<file path="src/rtl/spike_decoder_if.sv">
// rtl/spike_decoder_if.sv - decoded rate/ISI results plus the rate consumer's ready.
interface spike_decoder_if #(
  parameter int CNT_W = 5,
  parameter int ISI_W = 8
);
  logic [CNT_W-1:0] rate;
  logic             rate_valid;
  logic             rate_ready;
  logic [ISI_W-1:0] isi;
  logic             isi_valid;
  logic             overflow;

  modport master (
    output rate, rate_valid, isi, isi_valid, overflow,
    input  rate_ready
  );

  modport slave (
    input  rate, rate_valid, isi, isi_valid, overflow,
    output rate_ready
  );
endinterface

</file>
<file path="src/rtl/spike_decoder.sv">
// rtl/spike_decoder.sv - spike train to windowed firing rate and inter-spike interval.
module spike_decoder #(
  parameter int WINDOW_LOG2 = 4,
  parameter int CNT_W       = 5,
  parameter int ISI_W       = 8
) (
  input  logic              clk,
  input  logic              reset,
  input  logic              enable,
  input  logic              spike,
  spike_decoder_if.master   dout
);

  typedef enum logic [1:0] {IDLE, MEASURE, TIMEOUT} isi_state_t;

  logic [WINDOW_LOG2-1:0] wc;
  logic [CNT_W-1:0]       sc;
  logic [CNT_W-1:0]       sc_inc;
  logic [CNT_W-1:0]       rate_q;
  logic                   rate_valid_q;
  logic                   overflow_q;
  logic                   window_end;

  isi_state_t             state_q, state_d;
  logic [ISI_W-1:0]       t_q, t_d;
  logic [ISI_W-1:0]       isi_q;
  logic                   isi_valid_q;
  logic                   isi_hit;

  // Count including this cycle's spike, held at full scale.
  assign sc_inc     = (spike && sc != '1) ? sc + CNT_W'(1) : sc;
  assign window_end = enable && (wc == '1);

  always_ff @(posedge clk) begin
    if (reset) begin
      wc           <= '0;
      sc           <= '0;
      rate_q       <= '0;
      rate_valid_q <= 1'b0;
      overflow_q   <= 1'b0;
    end else begin
      if (enable) begin
        wc <= wc + WINDOW_LOG2'(1);
        sc <= window_end ? '0 : sc_inc;
      end
      if (window_end) begin
        rate_q       <= sc_inc;
        rate_valid_q <= 1'b1;
        if (rate_valid_q && !dout.rate_ready)
          overflow_q <= 1'b1;
      end else if (rate_valid_q && dout.rate_ready) begin
        rate_valid_q <= 1'b0;
      end
    end
  end

  always_ff @(posedge clk) begin
    if (reset) begin
      state_q     <= IDLE;
      t_q         <= '0;
      isi_q       <= '0;
      isi_valid_q <= 1'b0;
    end else begin
      state_q     <= state_d;
      t_q         <= t_d;
      isi_valid_q <= isi_hit;
      if (isi_hit)
        isi_q <= t_q;
    end
  end

  // A disabled cycle breaks the interval, so the next spike restarts timing.
  always_comb begin
    state_d = state_q;
    t_d     = t_q;
    isi_hit = 1'b0;
    if (!enable) begin
      state_d = IDLE;
    end else begin
      case (state_q)
        IDLE: begin
          if (spike) begin
            state_d = MEASURE;
            t_d     = ISI_W'(1);
          end
        end
        MEASURE: begin
          if (spike) begin
            isi_hit = 1'b1;
            t_d     = ISI_W'(1);
          end else if (t_q == '1) begin
            state_d = TIMEOUT;
          end else begin
            t_d = t_q + ISI_W'(1);
          end
        end
        TIMEOUT: begin
          if (spike) begin
            state_d = MEASURE;
            t_d     = ISI_W'(1);
          end
        end
        default: state_d = IDLE;
      endcase
    end
  end

  assign dout.rate       = rate_q;
  assign dout.rate_valid = rate_valid_q;
  assign dout.overflow   = overflow_q;
  assign dout.isi        = isi_q;
  assign dout.isi_valid  = isi_valid_q;

endmodule

</file>
<file path="src/flat_wrapper.sv">
// flat-port wrapper written by rule: the top's interface ports become plain ports
module spike_decoder_flat 
#(
  parameter int WINDOW_LOG2 = 4,
  parameter int CNT_W       = 5,
  parameter int ISI_W       = 8
)
  (clk, reset, enable, spike, dout_rate, dout_rate_valid, dout_isi, dout_isi_valid, dout_overflow, dout_rate_ready);
  spike_decoder_if #(.CNT_W(CNT_W), .ISI_W(ISI_W)) dout_i ();
  input  logic clk;
  input  logic reset;
  input  logic enable;
  input  logic spike;
  output wire logic [$bits(dout_i.rate)-1:0] dout_rate;
  output wire logic [$bits(dout_i.rate_valid)-1:0] dout_rate_valid;
  output wire logic [$bits(dout_i.isi)-1:0] dout_isi;
  output wire logic [$bits(dout_i.isi_valid)-1:0] dout_isi_valid;
  output wire logic [$bits(dout_i.overflow)-1:0] dout_overflow;
  input wire logic [$bits(dout_i.rate_ready)-1:0] dout_rate_ready;
  assign dout_rate = dout_i.rate;
  assign dout_rate_valid = dout_i.rate_valid;
  assign dout_isi = dout_i.isi;
  assign dout_isi_valid = dout_i.isi_valid;
  assign dout_overflow = dout_i.overflow;
  assign dout_i.rate_ready = dout_rate_ready;
  spike_decoder #(.WINDOW_LOG2(WINDOW_LOG2), .CNT_W(CNT_W), .ISI_W(ISI_W)) u_core (.clk(clk), .reset(reset), .enable(enable), .spike(spike), .dout(dout_i));
endmodule
</file>
<file path="config.mk">
export PLATFORM = ihp-sg13g2
export DESIGN_NAME = spike_decoder_flat
export DESIGN_NICKNAME = d
export VERILOG_FILES = /design/src/rtl/spike_decoder_if.sv /design/src/rtl/spike_decoder.sv /design/src/flat_wrapper.sv
export SDC_FILE = /design/constraint.sdc
export NUM_CORES = 1
export LEC_CHECK = 0
export BUFFER_PORTS_ARGS = -buffer_cell sg13g2_buf_4
export CAP_MARGIN = 20
export CORE_MARGIN = 20
export CORE_UTILIZATION = 29
export CTS_CLUSTER_SIZE = 8
export DETAILED_ROUTE_END_ITERATION = 10
export HOLD_SLACK_MARGIN = 0.02
export PLACE_DENSITY = 0.58
export SYNTH_ARGS = -nofsm -noshare
export SYNTH_HDL_FRONTEND = slang
export SYNTH_SLANG_ARGS = --single-unit
</file>
<file path="constraint.sdc">
create_clock -name clk -period 1.5 [get_ports clk]
set_clock_uncertainty 0.05 [all_clocks]
set_input_delay 0.075 -clock clk [delete_from_list [all_inputs] [get_ports clk]]
set_output_delay 0.075 -clock clk [all_outputs]
set_load 0.02 [all_outputs]
</file>
==> results.cfg, run 1 <==
[min_path]
hp-start = dout_rate_ready
min_path_type = in -> reg
min_path_cells = 3
hold_path_end = u_core.dout.rate_valid$_SDFFE_PP0P_

[global_route]
grt_max_degree = 9
grt_pass1_wl_mm = 9.51
grt_pass1_vias = 1560
grt_antenna_before_repair = 0
overflow = 0
grt_usage_pct = 3.91

[die]
die_w_um = 147
dieArea_sq_mm = 0.0216
die_h_um = 147
core_sq_mm = 0.0109
ios = 21
nWellTaps = 0
num_rows = 27
start_util_pct = 30.5

[drt]
drc_errors = 0
ant_nets = 0
vias_per_cell = 5.64
drtIter0Drc = 99
wl_per_cell_um = 21.0
firstDrtPassIters = 6
dr_total_vias = 1578
wl_mm = 5.87

[yosys]
netlist_area_sq_mm = 0.00332
avgSynthCellArea_sq_um = 15.9
seq_area_frac_synth_pct = 51.6
yosys_register_bits = 35
yosysTopAreaCellShare_pct = 51.6
postSynthCellCount = 209
yosysTopAreaCell = dfrbpq_1
synth_cell_types = 34
ys.warnings.count = 1
synthTopCellsByArea = dfrbpq_1, nand2_1, a21oi_1

[worst_setup_path]
rr_startpoint = u_core.t_q[0]$_SDFFE_PP0P_
slowest_delay_ns = 0.34
critPathRequiredTime_ns = 1.56
r2r_setup_slack_ns = 0.26
end_kind = flop
crit_chain = nand3_1 > or4_1 > nand3_1 > and3_1
arrival_ns = 1.30
criticalPathCategory = reg -> reg
cp_top_family = simple AND/OR/NAND/NOR gates
r2r-end = u_core.t_q[0]$_SDFFE_PP0P_
r2r_cells = 4
cpMostUsedCell = nand3_1
worst_path_max_delay_cell = or4_1
critPathBufInv = 0
path_max_fanout = 8
start_kind = flop

[timing]
drv_fanout = 0
finalMaxSlewViolations = 0
hold_viol = 0
slew_headroom_pct = 87.4
rsz0062_at_grt = no
fmax_mhz = 803
setup_viol = 0
fin_tns_setup_ns = 0
whs_ns = 0.0414
worst_pin_slew_ns = 0.317
min_period_ns = 1.24
fin_crit_sh_pct = 83.0

[placement]
io_buffers = 20
place_hpwl_mm = 4.56
place_congestion = 0.460

[clock_network]
cts_buffer_depth = 2
clk-insertion-delay-late_ns = 0.22
htreeDepth = 3
tritoncts = built
cts_root_buf = buf_4
clock_sinks = 35
numCtsBuffers = 9
path_clk_slew_ns = 0.04

[run]
max_cap_violations = 0

[layout]
num_antenna_cells = 0
syn2layout_area_growth_pct = 21.3
final_nets = 282
final_layout_size_suffix_gt1_share_pct = 12.5

[pwr]
ir_drop_v = 0.00503
power_leakage_nw = 439
powerDensity_mw_per_mm2 = 450

[status]
status = finished clean
[stage by stage]
step	util, %	power [mW]	area (sq um)	setup slack (ns)	instances
after floorplan	-	1.35	3570	0.529	243
after global placement	35.3	1.37	3840	0.333	264
after detailed placement	35.3	1.37	3840	0.289	264
after CTS	37.0	1.83	4030	0.266	280
after global routing	37.0	1.88	4030	0.180	280
final	37.0	1.81	4030	0.255	280
[what timing repair did]
| action | in CTS | in global routing |
|---|---|---|
| hold endpoints to repair | 2 | 0 |
| setup buffers | 0 | 0 |
| hold buffers | 2 | 0 |
| resized for setup | 0 | 0 |
[layout by cell type, fill, tap and decap left out, types with 2 or more instances in the layout]
master,netlist,final
nor3_1,13,13
o21ai_1,13,13
xnor2_1,2,2
or3_1,2,2
nand3_1,16,16
dlygate4sd3_1,0,2
nor2b_1,3,3
nand2_1,32,32
buf_1,9,15
nor2_1,13,13
and3_1,2,2
nor4_1,2,2
tiehi,1,35
inv_1,6,11
a21oi_1,21,21
dfrbpq_1,35,35
buf_4,1,29
and2_1,4,4
nand4_1,8,8
xor2_1,2,2
nand2b_1,5,5
a221oi_1,4,4
[worst register-to-register path: stages (launching register included)]
cell	delay (ns)
dfrbpq_1	0.24
nand3_1	0.31
or4_1	0.34
nand3_1	0.07
and3_1	0.12
[cell families (layout without fill, tap and decap cells)]
kind of cell	after synthesis	count (layout)	synth area share (%)
mux	1	1	0.546
compound gates	39	39	11.4
simple gates	109	109	29.5
other cells	1	35	0.219
xor+xnor	4	4	1.75
flops	35	35	51.6
buf+inv	20	57	4.92
[power by group]
| part | internal [mW] | total (mW) | switching, mW |
|---|---|---|---|
| combinational | 0.0285 | 0.0797 | 0.0512 |
| sequential | 1.27 | 1.28 | 0.00827 |
| clock | 0.229 | 0.450 | 0.220 |
| total | 1.53 | 1.81 | 0.280 |
[registers in the layout (all words and copies together), names as in the netlist]
signal and flops:
u_core.state_q 2, u_core.dout.rate_valid 1, u_core.dout.rate 5, u_core.t_q 8
u_core.dout.overflow 1, u_core.wc 4, u_core.dout.isi 8, u_core.dout.isi_valid 1
u_core.sc 5
[cells in the mapped netlist, drive strengths merged]
cell type  number
a21o            1
a21oi          21
a221oi          4
and2            4
and3            2
and4            1
buf            14
dfrbpq         35
inv             6
mux2            1
nand2          33
nand2b          5
nand3          16
nand4           8
nor2           14
nor2b           4
nor3           14
nor4            3
o21ai          13
or2             2
or3             2
or4             1
tiehi           1
xnor2           2
xor2            2
[cell type report]
type                       count  area (sq um)
tie                           35           254
clock inverter                 5          27.2
inverter                       6          32.7
sequential                    35          1710
clock buffer                   9           131
multi-input combinational    153          1440
timing repair buffer          37           432
fill                         715          6850
[worst max-delay path by stage]
stage / slack, ns / depth (start not counted) / startpoint / endpoint
6_report: 0.26 / 4 / u_core.t_q[0]$_SDFFE_PP0P_ / u_core.t_q[0]$_SDFFE_PP0P_
5_1_grt: 0.18 / 4 / u_core.t_q[0]$_SDFFE_PP0P_ / u_core.t_q[0]$_SDFFE_PP0P_
4_1_cts: 0.27 / 8 / spike / u_core.sc[3]$_SDFFE_PP0P_
3_5_place_dp: 0.29 / 4 / u_core.t_q[0]$_SDFFE_PP0P_ / u_core.t_q[0]$_SDFFE_PP0P_
3_3_place_gp: 0.33 / 4 / u_core.t_q[0]$_SDFFE_PP0P_ / u_core.t_q[0]$_SDFFE_PP0P_
2_1_floorplan: 0.53 / 5 / u_core.t_q[0]$_SDFFE_PP0P_ / u_core.t_q[0]$_SDFFE_PP0P_
[per-layer routing]
metal   global-route usage [%]  vias to the layer above  wire length (um)
Metal1                       -                      858                 -
Metal2                    10.7                      702              3370
Metal3                    5.58                       18              2390
Metal4                       0                        0               105
Metal5                       0                        -                 0
(Power assumes the default switching activity.)
==> run 2: changes to the inputs <==
Settings changed: ABC_AREA from default to 1, PLACE_DENSITY 0.58 to 0.6.
Clock period 1.5 ns to 1.1 ns, I/O delays scaled along.
==> results.cfg, run 2 <==
[status]
status = finished clean

[yosys]
synth_cell_types = 21
yosys_register_bits = 35
synth_comb_area_leader = simple AND/OR/NAND/NOR gates
avgSynthCellArea_sq_um = 14.9
seq_area_frac_synth_pct = 55.4
yosysTopAreaCellShare_pct = 55.4
synth_compound_area_share_pct = 11.9
ys.warnings.count = 1
netlist_area_sq_mm = 0.00310
postSynthCellCount = 208
yosys-top-cells-count = dfrbpq_1, nand2_1, inv_1
synth_ff_type = dfrbpq_1
yosysTopAreaCell = dfrbpq_1
yosysMostFrequentCell = dfrbpq_1
synth-xor-area-share_pct = 0.469
synthTopCellsByArea = dfrbpq_1, nand2_1, a21oi_1
synth-simple-area-share_pct = 25.0
yosys-mux-area-fraction_pct = 0

[drt]
wl_per_cell_um = 17.1
wl_mm = 5.35
wl_metal2_mm = 2.81
ant_nets = 0
highest_layer = Metal4
wl_metal4_um = 44
vias_per_cell = 4.91
dr_total_vias = 1536
routed-wl-metal3_mm = 2.50
drc_errors = 0
firstDrtPassIters = 6
drtIter0Drc = 58

[die]
nWellTaps = 0
dieArea_sq_mm = 0.0205
die_w_um = 143
die_h_um = 143
start_util_pct = 30.7
ios = 21
num_rows = 26
core_sq_mm = 0.0101

[layout]
fin_util_pct = 41.3
layout.cells.most_common_list = inv_1, tiehi, buf_1, dfrbpq_1, buf_4
final_layout_size_suffix_gt1_share_pct = 19.2
design_area_sq_mm = 0.00417
num_antenna_cells = 0
syn2layout_area_growth_pct = 34.7
final_nets = 313

[timing]
worst_pin_slew_ns = 0.197
min_period_ns = 1.10
setup_viol = 0
slew_headroom_pct = 92.2
finalMaxSlewViolations = 0
rsz0062_at_grt = yes
worst_slack_ns = 0.00403
hold_viol = 0
fmax_mhz = 912
fin_tns_setup_ns = 0
drv_fanout = 0
fin_crit_sh_pct = 99.6

[clock_network]
htreeDepth = 3
tritoncts = built
clk-insertion-delay-late_ns = 0.23
clock_sinks = 35
cts_root_buf = buf_4
path_clk_slew_ns = 0.04
numCtsBuffers = 9
cts_buffer_depth = 2

[global_route]
grt_max_degree = 9
overflow = 0
grt_antenna_before_repair = 0
grt_pass1_vias = 1596
grt_pass1_wl_mm = 8.65
grt_usage_pct = 3.87

[run]
max_cap_violations = 0

[placement]
dpl_cell_area_sq_mm = 0.00382
io_buffers = 20
pre_cts_ws_ns = -0.00950
place_congestion = 0.477
place_hpwl_mm = 4.06

[pwr]
powerDensity_mw_per_mm2 = 621
ir_drop_v = 0.00469
power_leakage_nw = 385

[worst_setup_path]
start_kind = flop
path_max_fanout = 8
criticalPathCategory = reg -> reg
rr_startpoint = u_core.t_q[0]$_SDFFE_PP0P_
r2r_cells = 9
critPathRequiredTime_ns = 1.16
r2r_setup_slack_ns = 0.004
arrival_ns = 1.15
end_kind = flop
r2r-end = u_core.t_q[3]$_SDFFE_PP0P_

[min_path]
min_path_cells = 4
hp-start = enable
min_path_type = in -> reg
hold_path_end = u_core.wc[0]$_SDFFE_PP0P_
## run 2: changes by cell type in the layout (fill, tap and decap cells not counted), moves of 5 or more
cell,delta
nand2_2,+5
nor2_2,+5
buf_1,+18
nand4_1,-7
inv_1,+24
nor3_1,-6
buf_2,+5
## run 2: final cells by class
cell class / count / area (sq um)
Fill cell: 652 / 5920
Clock inverter: 5 / 27.2
Clock buffer: 11 / 145
Inverter: 33 / 185
Multi-Input combinational cell: 134 / 1220
Sequential cell: 35 / 1720
Timing Repair Buffer: 60 / 624
Tie cell: 35 / 254
## run 2: cells by family (layout without fill, tap and decap cells)
group,Yosys count,count (layout)
simple gates,93,93
compound gates,40,40
buf+inv,38,109
flops,35,35
other cells,1,35
xor+xnor,1,1
## run 2: worst max path at each step
stage,start,to,slack [ns],cells after the start
2_1_floorplan,u_core.t_q[0]$_SDFFE_PP0P_,u_core.t_q[3]$_SDFFE_PP0P_,-0.08,9
5_1_grt,u_core.t_q[0]$_SDFFE_PP0P_,u_core.t_q[3]$_SDFFE_PP0P_,-0.09,9
3_3_place_gp,u_core.t_q[3]$_SDFFE_PP0P_,u_core.t_q[7]$_SDFFE_PP0P_,0.02,9
6_report,u_core.t_q[0]$_SDFFE_PP0P_,u_core.t_q[3]$_SDFFE_PP0P_,0.004,9
4_1_cts,u_core.t_q[0]$_SDFFE_PP0P_,u_core.t_q[1]$_SDFFE_PP0P_,-0.001,9
3_5_place_dp,u_core.t_q[3]$_SDFFE_PP0P_,u_core.t_q[6]$_SDFFE_PP0P_,-0.01,9
## run 2: per-layer routing
layer / vias up / track usage, %
Metal1: 868 / -
Metal2: 651 / 9.34
Metal3: 17 / 6.46
Metal4: 0 / 0
Metal5: - / 0
## run 2: timing repair
item                                    4_1_cts  5_1_grt
endpoints found under the hold margin         6        0
pin swaps                                     2        6
setup buffers                                 6        2
endpoints found under the setup margin        3       17
hold buffers                                  3        0
gates resized for setup                       2       18
## run 2: critical path, cell delays in order, from the launching register on
cell      delay, ns
dfrbpq_2       0.19
nand2_2        0.06
nor3_2         0.08
nand3_1        0.12
nor2_2         0.07
nand3_1        0.11
nand2_2        0.09
buf_1          0.10
a21oi_2        0.04
nor2_2         0.06
## run 2: per-stage QoR
stage	std cells	power, mW	hold slack, ns
after floorplan	242	1.89	0.0613
after global placement	286	1.94	0.151
after detailed placement	286	1.95	0.155
after CTS	311	2.61	0.0202
after global routing	313	2.70	0.0380
final	313	2.59	0.0366
## run 2: power breakdown
group	internal (mW)	switching, mW
clock	0.333	0.310
combinational	0.0716	0.104
sequential	1.76	0.0114
==> run 3: changes to the inputs <==
==> constraint.sdc (replaced) <==
create_clock -name clk -period 1.1 [get_ports clk]
set_clock_uncertainty 0.05 [all_clocks]
set_input_delay 0.22 -clock clk [delete_from_list [all_inputs] [get_ports clk]]
set_output_delay 0.22 -clock clk [all_outputs]
set_load 0.01 [all_outputs]
==> results.cfg, run 3 (synthesis results as in run 2) <==
[global_route]
grt_antenna_before_repair = 0
grt_pass1_vias = 1617
grt_usage_pct = 3.85
overflow = 0
grt_pass1_wl_mm = 8.81
grt_max_degree = 9

[layout]
syn2layout_area_growth_pct = 34.7
regArea_sq_mm = 0.00172
layout.cells.most_common_list = inv_1, buf_1, tiehi, dfrbpq_1, buf_4
multiInputGateArea_sq_mm = 0.00121
final_nets = 313
design_area_sq_mm = 0.00417
num_antenna_cells = 0
final_layout_size_suffix_gt1_share_pct = 19.2
fill_cells = 680

[worst_setup_path]
start_kind = flop
slowest_delay_ns = 0.19
end_kind = flop
worst_path_max_delay_cell = dfrbpq_2
arrival_ns = 1.17
cpMostUsedCell = nand3_1
path_max_fanout = 5
critPathRequiredTime_ns = 1.16
criticalPathCategory = reg -> reg
crit_chain = nand2_2 > nor3_2 > nand3_1 > nor2_2 > nand3_1 > buf_2 > nand3_1 > nand2_2 > nor2_2

[clock_network]
path_clk_slew_ns = 0.04
htreeDepth = 3
numCtsBuffers = 9
cts_root_buf = buf_4
clock_sinks = 35
ctsHoldBuffers = 0
clk-insertion-delay-late_ns = 0.23
tritoncts = built
cts_buffer_depth = 2

[drt]
drc_errors = 0
firstDrtPassIters = 4
wl_mm = 5.33
drtIter0Drc = 55
wl_per_cell_um = 17.0
dr_total_vias = 1542
ant_nets = 0
vias_per_cell = 4.93

[pwr]
switching_share_pct = 16.6
total_power_mw = 2.60
switchingPower_mw = 0.432
p_int_mw = 2.17
power_leakage_nw = 378
powerDensity_mw_per_mm2 = 623
pwr-share-seq_pct = 68.1
clkPwrFrac_pct = 25.1
p_comb_share_pct = 6.7
ir_drop_v = 0.00607

[timing]
hold_viol = 0
fin_crit_sh_pct = 101
drv_fanout = 0
rsz0062_at_grt = yes
slew_headroom_pct = 92.9
fmax_mhz = 902
min_period_ns = 1.11
worst_slack_ns = -0.00814
finalMaxSlewViolations = 0
worst_pin_slew_ns = 0.178
setup_viol = 5
whs_ns = 0.150

[status]
status = finished with violations
violations = setup timing

[die]
start_util_pct = 30.7
dieArea_sq_mm = 0.0205
nWellTaps = 0
die_w_um = 143
num_rows = 26
die_h_um = 143
core_sq_mm = 0.0101
ios = 21

[min_path]
min_path_type = in -> reg

[placement]
place_hpwl_mm = 4.11
io_buffers = 20
place_congestion = 0.477
dpl_cell_area_sq_mm = 0.00391

[run]
max_cap_violations = 0
==> run 3: changes by cell type in the layout (fill, tap and decap cells not counted), moves of 2 or more <==
cell / delta
dlygate4sd3_1: -3
nor2_1: -3
nor2_2: +3
a21oi_1: +2
a21oi_2: -2
buf_1: +2
buf_2: -2
buf_8: +2
dfrbpq_1: +2
dfrbpq_2: -2
nor3_1: +2
nor3_2: -2
==> run 3: cell type report <==
type | count | area share [%]
clock buffers | 11 | 3.48
clock inverters | 5 | 0.652
inverters | 33 | 4.44
multi-input cells | 134 | 29.0
flip-flops and latches | 35 | 41.2
tie cells | 35 | 6.09
repair buffers | 60 | 15.2
==> run 3: routing by layer <==
metal	part of all wire, %	GRT usage (%)	wire length [um]	vias to the layer above
Metal2	51	8.83	2700	646
Metal4	1.6	0	84	0
Metal3	48	6.79	2540	21
Metal1	-	-	-	875
Metal5	0	0	0	-
==> run 3: metrics by stage <==
| step | cells | setup slack [ns] | utilization [%] | setup TNS (ns) |
|---|---|---|---|---|
| 2_1_floorplan | 242 | -0.0787 | - | -0.459 |
| 3_3_place_gp | 294 | -0.0414 | 38.7 | -0.109 |
| 3_5_place_dp | 294 | -0.0466 | 38.7 | -0.136 |
| 4_1_cts | 312 | -0.00170 | 40.6 | -0.00292 |
| 5_1_grt | 313 | -0.133 | 41.3 | -1.02 |
| 6_report | 313 | -0.00814 | 41.3 | -0.0261 |
==> run 3: final timing paths <==
kind	slack, ns	end	cells past startpoint	start
worst max-delay path	-0.008	u_core.t_q[5]$_SDFFE_PP0P_	9	u_core.t_q[1]$_SDFFE_PP0P_
worst min-delay path	0.15	u_core.sc[4]$_SDFFE_PP0P_	3	enable
worst max register to register	-0.008	u_core.t_q[5]$_SDFFE_PP0P_	9	u_core.t_q[1]$_SDFFE_PP0P_
worst min register to register	0.24	u_core.dout.isi[6]$_SDFFE_PP0P_	2	u_core.dout.isi[6]$_SDFFE_PP0P_
==> run 3: power groups by stage <==
stage | clock (mW) | sequential [mW] | combinational (mW)
global placement | 0 | 1.79 | 0.162
finish | 0.653 | 1.77 | 0.175
global route | 0.725 | 1.77 | 0.198
floorplan | 0 | 1.79 | 0.0894
detailed placement | 0 | 1.79 | 0.162
CTS | 0.680 | 1.77 | 0.165
==> run 3: what timing repair did <==
| action | in CTS | in global routing |
|---|---|---|
| setup buffers | 2 | 1 |
| gates resized for setup | 2 | 16 |
| pin swaps | 1 | 8 |
| setup endpoints to repair | 5 | 19 |
| gates cloned | 0 | 0 |
==> run 3: worst max-delay path: cells and delay by family (launching register included) <==
family | cells | cell delay [ns]
flip-flops | 1 | 0.19
buffers and inverters | 1 | 0.13
AND/OR/NAND/NOR | 8 | 0.63
